===== src/rtl/irq_pkg.sv =====
// Shared constants and types for the interrupt pending controller.
//   N_REQ : number of request lines (fixed at 8)
//   ID_W  : width of a request index
//   irq_state_e : controller state (IDLE, OFFER, SERVICE)
package irq_pkg;

  localparam int N_REQ = 8;
  localparam int ID_W  = $clog2(N_REQ);

  typedef enum logic [1:0] {
    IDLE    = 2'd0,
    OFFER   = 2'd1,
    SERVICE = 2'd2
  } irq_state_e;

endpackage


===== src/rtl/irq_pending_ctrl_if.sv =====
// Bundle of request, configuration and handshake signals around the
// interrupt pending controller.
//   master : the controller side (consumes requests/config, offers irq_id)
//   slave  : the environment side (request lines, consumer handshake, EOI)
// Signals:
//   req_in, edge_sel, mask : request lines and per-line trigger/enable config
//   irq_valid, irq_id      : current offer
//   irq_ready              : consumer accepts the offer
//   eoi                    : end of interrupt for the in-service request
//   busy                   : an interrupt is in service
//   pending_out            : the pending register
interface irq_pending_ctrl_if;
  import irq_pkg::*;

  logic [N_REQ-1:0] req_in;
  logic [N_REQ-1:0] edge_sel;
  logic [N_REQ-1:0] mask;
  logic             irq_valid;
  logic [ID_W-1:0]  irq_id;
  logic             irq_ready;
  logic             eoi;
  logic             busy;
  logic [N_REQ-1:0] pending_out;

  modport master (
    input  req_in, edge_sel, mask, irq_ready, eoi,
    output irq_valid, irq_id, busy, pending_out
  );

  modport slave (
    output req_in, edge_sel, mask, irq_ready, eoi,
    input  irq_valid, irq_id, busy, pending_out
  );

endinterface


===== src/rtl/irq_pri_select.sv =====
// Combinational highest-index-wins selector.
//   vec : request vector
//   idx : index of the highest set bit (0 when vec is all zero)
//   any : at least one bit of vec is set
module irq_pri_select
  import irq_pkg::*;
(
  input  logic [N_REQ-1:0] vec,
  output logic [ID_W-1:0]  idx,
  output logic             any
);

  // Ascending scan: a later (higher) set bit overwrites an earlier one.
  always_comb begin
    // NOTE: every combinational output gets a default before any
    // conditional assignment, otherwise a latch is inferred.
    idx = '0;
    any = |vec;
    for (int i = 0; i < N_REQ; i++) begin
      if (vec[i]) idx = ID_W'(i);
    end
  end

endmodule


===== src/rtl/irq_pending_ctrl.sv =====
// Interrupt request front-end: latches edge/level requests into a pending
// register, offers the highest-numbered enabled pending request over a
// valid/ready handshake and tracks it in service until EOI.
// Ports:
//   clk : clock, rising edge
//   rst : asynchronous active-high reset
//   bus : irq_pending_ctrl_if.master (requests, config, handshake, status)
module irq_pending_ctrl
  import irq_pkg::*;
(
  input logic               clk,
  input logic               rst,
  irq_pending_ctrl_if.master bus
);

  irq_state_e       state_q, state_d;
  logic [N_REQ-1:0] req_q;
  logic [N_REQ-1:0] pending_q, pending_d;
  logic [ID_W-1:0]  id_q, id_d;
  logic             valid_q, valid_d;
  logic             busy_q, busy_d;

  logic [N_REQ-1:0] set_vec;
  logic [N_REQ-1:0] clr_vec;
  logic [N_REQ-1:0] candidate;
  logic [ID_W-1:0]  sel_id;
  logic             sel_any;
  logic             accept;

  assign candidate = pending_q & bus.mask;

  irq_pri_select u_pri_select (
    .vec (candidate),
    .idx (sel_id),
    .any (sel_any)
  );

  always_comb begin
    // Edge lines fire on a 0->1 transition, level lines whenever high.
    set_vec = (bus.edge_sel & bus.req_in & ~req_q) | (~bus.edge_sel & bus.req_in);
    accept  = (state_q == OFFER) && bus.irq_ready;
    clr_vec = '0;
    if (accept) clr_vec[id_q] = 1'b1;
    // Set is applied after clear so a new edge on the accepted line survives.
    pending_d = (pending_q & ~clr_vec) | set_vec;

    state_d = state_q;
    id_d    = id_q;
    unique case (state_q)
      IDLE: begin
        if (sel_any) begin
          id_d    = sel_id;
          state_d = OFFER;
        end
      end
      // irq_id is frozen here: no retraction on mask/pending changes.
      OFFER:   if (bus.irq_ready) state_d = SERVICE;
      SERVICE: if (bus.eoi)       state_d = IDLE;
      default: state_d = IDLE;
    endcase

    // Status outputs are registered decodes of the next state.
    valid_d = (state_d == OFFER);
    busy_d  = (state_d == SERVICE);
  end

  always_ff @(posedge clk or posedge rst) begin
    if (rst) begin
      state_q   <= IDLE;
      req_q     <= '0;
      pending_q <= '0;
      id_q      <= '0;
      valid_q   <= 1'b0;
      busy_q    <= 1'b0;
    end else begin
      // NOTE: sequential state uses non-blocking assignments so every
      // register samples pre-edge values, independent of statement order.
      state_q   <= state_d;
      req_q     <= bus.req_in;
      pending_q <= pending_d;
      id_q      <= id_d;
      valid_q   <= valid_d;
      busy_q    <= busy_d;
    end
  end

  assign bus.irq_valid   = valid_q;
  assign bus.irq_id      = id_q;
  assign bus.busy        = busy_q;
  assign bus.pending_out = pending_q;

endmodule


===== src/flat_wrapper.sv =====
// flat-port wrapper written by rule: the top's interface ports become plain ports
module irq_pending_ctrl_flat import irq_pkg::*;
  (clk, rst, bus_req_in, bus_edge_sel, bus_mask, bus_irq_ready, bus_eoi, bus_irq_valid, bus_irq_id, bus_busy, bus_pending_out);
  irq_pending_ctrl_if bus_i ();
  input logic clk;
  input logic rst;
  input wire logic [$bits(bus_i.req_in)-1:0] bus_req_in;
  input wire logic [$bits(bus_i.edge_sel)-1:0] bus_edge_sel;
  input wire logic [$bits(bus_i.mask)-1:0] bus_mask;
  input wire logic [$bits(bus_i.irq_ready)-1:0] bus_irq_ready;
  input wire logic [$bits(bus_i.eoi)-1:0] bus_eoi;
  output wire logic [$bits(bus_i.irq_valid)-1:0] bus_irq_valid;
  output wire logic [$bits(bus_i.irq_id)-1:0] bus_irq_id;
  output wire logic [$bits(bus_i.busy)-1:0] bus_busy;
  output wire logic [$bits(bus_i.pending_out)-1:0] bus_pending_out;
  assign bus_i.req_in = bus_req_in;
  assign bus_i.edge_sel = bus_edge_sel;
  assign bus_i.mask = bus_mask;
  assign bus_i.irq_ready = bus_irq_ready;
  assign bus_i.eoi = bus_eoi;
  assign bus_irq_valid = bus_i.irq_valid;
  assign bus_irq_id = bus_i.irq_id;
  assign bus_busy = bus_i.busy;
  assign bus_pending_out = bus_i.pending_out;
  irq_pending_ctrl u_core (.clk(clk), .rst(rst), .bus(bus_i));
endmodule

===== config.mk =====
export PLATFORM = asap7
export DESIGN_NAME = irq_pending_ctrl_flat
export DESIGN_NICKNAME = d
export VERILOG_FILES = /design/src/rtl/irq_pkg.sv /design/src/rtl/irq_pending_ctrl_if.sv /design/src/rtl/irq_pri_select.sv /design/src/rtl/irq_pending_ctrl.sv /design/src/flat_wrapper.sv
export SDC_FILE = /design/constraint.sdc
export NUM_CORES = 1
export LEC_CHECK = 0
export BUFFER_PORTS_ARGS = -buffer_cell BUFx3_ASAP7_75t_R
export CAP_MARGIN = 20
export CORE_UTILIZATION = 49
export CORNER = WC
export CTS_CLUSTER_DIAMETER = 8
export DETAILED_ROUTE_END_ITERATION = 7
export PLACE_DENSITY = 0.76
export SLEW_MARGIN = 20
export SYNTH_ARGS = -nofsm -noshare
export SYNTH_HDL_FRONTEND = slang
export SYNTH_SLANG_ARGS = --single-unit

===== constraint.sdc =====
# times in ps, capacitances in fF
create_clock -name clk -period 371 [get_ports clk]
set_input_delay 18.55 -clock clk [delete_from_list [all_inputs] [get_ports clk]]
set_output_delay 18.55 -clock clk [all_outputs]
set_load 10 [all_outputs]

* Yosys cells after proc, flatten, opt, wreduce, memory -nomap -nowiden
Index checks and enable logic that the tools add are counted.
Word-level totals: bits of input ports 28, output and inout port bits 13, flip-flop bits (word level) 23, word-level logic and storage cells 41
Cells by class: eq/ne operators 4, reductions and logical operators 5, mux-type cells 14, magnitude comparators 2, bitwise operators 10
Operators with widths (number):
- $and A8 B8 Y8 | 5
- $not A8 Y8 | 3
- $mux W3 | 6
- $or A8 B8 Y8 | 2
- $mux W8 | 1
- $reduce_or A8 Y1 | 1
- $mux W2 | 3
- $pmux W2 S3 | 1
- $eq A2 B1 Y1 const B | 2
- $eq A2 B2 Y1 const B | 2
- $lt A3 B4 Y1 const B | 1
- $demux W1 S3 | 1
- $ge A3 B1 Y1 const B | 1
- $logic_and A1 B1 Y1 | 2
- $logic_not A2 Y1 | 1
- $mux W1 | 2
- $reduce_and A2 Y1 | 1

* Logic depth before layout (Yosys ltp)
depth after elaboration 8, gate-level depth with buffers 5, gate-level depth less buffers 5

* Modules after synthesis
From an unflattened synthesis, not the netlist that was laid out.
Unflattened totals: cell total of the unflattened synthesis 101, area, all modules 14.740 µm²
Modules (own cells, without submodules):
- irq_pending_ctrl | cells an instance 91, times used 1, area an instance 13.807 µm², sequential area each 7.961 µm²
- irq_pri_select | cells an instance 10, times used 1, area an instance 0.933 µm², sequential area each 0.000 µm²

* Least setup slack after synthesis
OpenSTA, ideal clock, no wires.
path type flip-flop to flip-flop, start point register u_core.pending_q[0] (netlist: u_core.bus.pending_out[0]), end point register u_core.id_q[0] (netlist: u_core.bus.irq_id[0]), arrival time 327.8 ps, setup time 34.1 ps, slack 9.2 ps, path buffers 0, required time 336.9 ps, cell stages (with the launch flop) 6, path through DFFASRHQNx1 INVx3 AO22x1 OR4x1 NAND2x2 OA21x2
Between the ends: longest elaborated chain between the ends 3
RTL lines:
- start: declaration | RTL line irq_pending_ctrl.sv:18 | logic [N_REQ-1:0] pending_q, pending_d;
- start signal: assignment | RTL line irq_pending_ctrl.sv:80 | pending_q <= pending_d;
- $and A8 B8 Y8 | RTL line irq_pending_ctrl.sv:30 | assign candidate = pending_q & bus.mask;
- $reduce_or A8 Y1 | RTL line irq_pri_select.sv:18 | any = |vec;
- $reduce_and A2 Y1 (no source line)
- end signal: assignment | RTL line irq_pending_ctrl.sv:81 | id_q <= id_d;
- end: declaration | RTL line irq_pending_ctrl.sv:19 | logic [ID_W-1:0] id_q, id_d;
Every way passes these cells. A chain may end at the register's enable or synchronous reset.

* Worst setup path in the final report
start point register u_core.pending_q[6] (netlist: u_core.bus.pending_out[6]), end point register u_core.id_q[0] (netlist: u_core.bus.irq_id[0])
Between the ends: longest elaborated chain between the ends 3
RTL lines (RTL line):
- $and A8 B8 Y8 (*) | irq_pending_ctrl.sv:30
- $reduce_or A8 Y1 or $mux W3 (tied branches) | irq_pri_select.sv:18, irq_pri_select.sv:20
- $reduce_and A2 Y1 (no source line) or $mux W3 (tied branches)
Mark *: on every way between the ends. The rest lies on a longest branch, timed or not.

==> flow_metrics.tcl <==
set metrics [dict create \
    clk_latency_ps 72 \
    reg2reg_to "u_core.bus.irq_id[0]" \
    port_buffers 40 \
    cp.required_ps 415 \
    wl_per_cell_um 1.50 \
    reg2reg_slack_ps 15 \
    path_cells "INVx3 -> AO22x2 -> OR4x1 -> NAND2x2 -> OA21x2" \
    wl_m4_um 38 \
    post_cts_resize_count 0 \
    r2r_start "u_core.bus.pending_out[6]" \
    ant_nets 0 \
    synth_seq_area_share_pct 55.0 \
    grt_max_degree 14 \
    setup_viol 0 \
    start_util_pct 52.2 \
    routed.top_layer "M5" \
    clk_pin_slew_worst_paths_ps 61 \
    ioPinCount 41 \
    period_needed_ps 356 \
    synth_seq_cells 21 \
    final_max_slew_viol_count 0 \
    htreeDepth 1 \
    p_leak_nw 240 \
    syn_area_um2 14.5 \
    num_vias 1296 \
    maxCapViolations 0 \
    crit_family "simple AND/OR/NAND/NOR gates" \
    synthTopCellsByArea "DFFASRHQNx1 (55%), AO21x1 (7.9%), OA21x2 (7.8%)" \
    worstHoldPathCells 5 \
    firstDrtPassIters 2 \
    m2_length_um 118 \
    synth.distinct_cells 21 \
    pre_cts_ws_ps 28.8 \
    rsz0062_at_grt "false" \
    tns_ps 0 \
    cp_num_buf_inv 1 \
    ir_drop_v 0.00469 \
    place_congestion 0.533 \
    rows 19 \
    status "complete, no violations" \
    hold_viol 0 \
    finalPower_mw 0.194 \
    rr_worst_depth 5 \
    grt_pass1_vias 1317 \
    holdWs_ps 10.4 \
    hpwl_um 256 \
    crit_path_start_kind "flip-flop" \
    n_antenna_cell 0 \
    hold_class "input port to flip-flop" \
    cp-end-kind "flip-flop" \
    worst_pin_slew_ps 150 \
    fin_crit_sh_pct 95.9 \
    dr_wl_m3_um 178 \
    max_stage_delay_ps 106 \
    finalClockSkew_ps 8.88 \
    cp_max_fo 4 \
    layout.cells.non_filler 240 \
    slew-limit-headroom_pct 53.3 \
    track_usage_pct 8.40 \
    dp_cells 197 \
    cts_setup_buffers 0 \
    die-area_um2 55.2 \
    clock_path_buffers 2 \
    cts_buffers 3 \
    netlist_instances 98 \
    grt_overflow_total 0 \
    drive_above_1_share_pct 54.0 \
    power_density_nw_per_um2 8390 \
    cp.arrival_ps 400 \
    cts_num_sinks 21 \
    avgSynthCellArea_um2 0.148 \
    wl_um 360 \
    synth_top_area_share_pct 55.0 \
    drcViolationCount 0 \
    crit_slowest_cell "DFFASRHQNx1" \
    cts_root_buffer "BUFx2" \
    grt_pass1_wl_um 599 \
    drtIter0Drc 8 \
    crit_start "u_core.bus.pending_out[6]" \
    yosysTopAreaCell "DFFASRHQNx1" \
    layout.nets 231 \
    area_delta_synth_final_pct 60.2 \
    ys_warn_count 1 \
    routed_via_density 5.40 \
    fmax_mhz 2810 \
    hp-start "bus_irq_ready" \
    die_height_um 7.43 \
    worstHoldEndpoint "u_core.bus.irq_valid" \
    cts_tree "done" \
    setup_slack_ps 15.1 \
    core_um2 27.7 \
    path_class "flip-flop to flip-flop" \
    die_w_um 7.43 \
]
[routing by layer]
metal	vias to the layer above	global-route usage, %
M5	0	4.21
M3	103	17.2
M2	655	16.9
M7	-	0
M4	27	2.75
M1	511	-
M6	0	0
[report_power, final]
part           internal (mW)  total (mW)  switching [mW]
logic                 0.0384       0.101          0.0621
clock network        0.00769      0.0244          0.0167
registers             0.0601      0.0694         0.00928
total                  0.106       0.194          0.0881
[repair_timing]
| item | 4_1_cts | 5_1_grt |
|---|---|---|
| hold endpoints to repair | 28 | 0 |
| endpoints found under the setup margin | 0 | 0 |
| hold buffers | 39 | 0 |
[cells in the mapped netlist (all sizes together)]
master / n
OR2: 1
OAI21: 2
AO22: 4
AND4: 1
OR3: 8
NAND2: 6
AO21: 13
INV: 23
AND3: 1
DFFASRHQN: 21
TIEHI: 1
NOR2: 1
OR4: 1
OA21: 11
AND2: 1
AO32: 2
AOI22: 1
[cells by family (layout without fill, tap and decap cells)]
group / after synthesis / in the layout / share of synthesized area, %
simple gates: 20 / 20 / 12.7
buf+inv: 23 / 107 / 8.27
compound gates: 33 / 33 / 23.7
flops: 21 / 21 / 55.0
other cells: 1 / 21 / 0.302
[metrics by stage]
step	util, %	area (um2)
after floorplan	-	15.3
after global placement	72.3	20.0
after detailed placement	72.3	20.0
after CTS	83.6	23.2
after global routing	83.6	23.2
final	83.6	23.2
[registers in the layout, summed over array words and instances, names as in the netlist]
| register | flops |
|---|---|
| u_core.bus.irq_id | 3 |
| u_core.req_q | 8 |
| u_core.bus.irq_valid | 1 |
| u_core.bus.pending_out | 8 |
| u_core.bus.busy | 1 |
[area by class of cell]
type,count,area (um2)
Clock buffer,3,0.219
Multi-Input combinational cell,53,5.26
Fill cell,138,4.53
Sequential cell,21,7.96
Inverter,23,1.20
Timing Repair Buffer,80,6.42
Clock inverter,1,0.0875
Tie cell,21,0.919
Tap cell,38,1.11
[cell usage in the layout (no fill, tap or decap), types with 4 or more instances in the layout]
cell         netlist  final
INVx1             14     14
NAND2x1            5      5
INVx3              4      4
BUFx2              0     43
DFFASRHQNx1       21     21
AO21x1            13     13
TIEHIx1            1     21
INVx2              5      5
OA21x2            11     11
OR3x1              8      8
BUFx3              0     40
[how the worst max path moves through the flow]
stage                           end  slack [ps]  cells after the start
2_1_floorplan  u_core.bus.irq_id[0]           9                      5
3_3_place_gp   u_core.bus.irq_id[0]          38                      5
3_5_place_dp   u_core.bus.irq_id[1]          29                      5
4_1_cts        u_core.bus.irq_id[0]          19                      5
5_1_grt        u_core.bus.irq_id[0]           9                      5
6_report       u_core.bus.irq_id[0]          15                      5
[worst reg2reg max path: cells and delay by family (launching register included)]
kind,cells,stage delay [ps]
and+or+nand+nor,2,114
buffers and inverters,1,22
AOI/OAI and AO/OA,2,86
DFF,1,106
(Power assumes the default switching activity.)
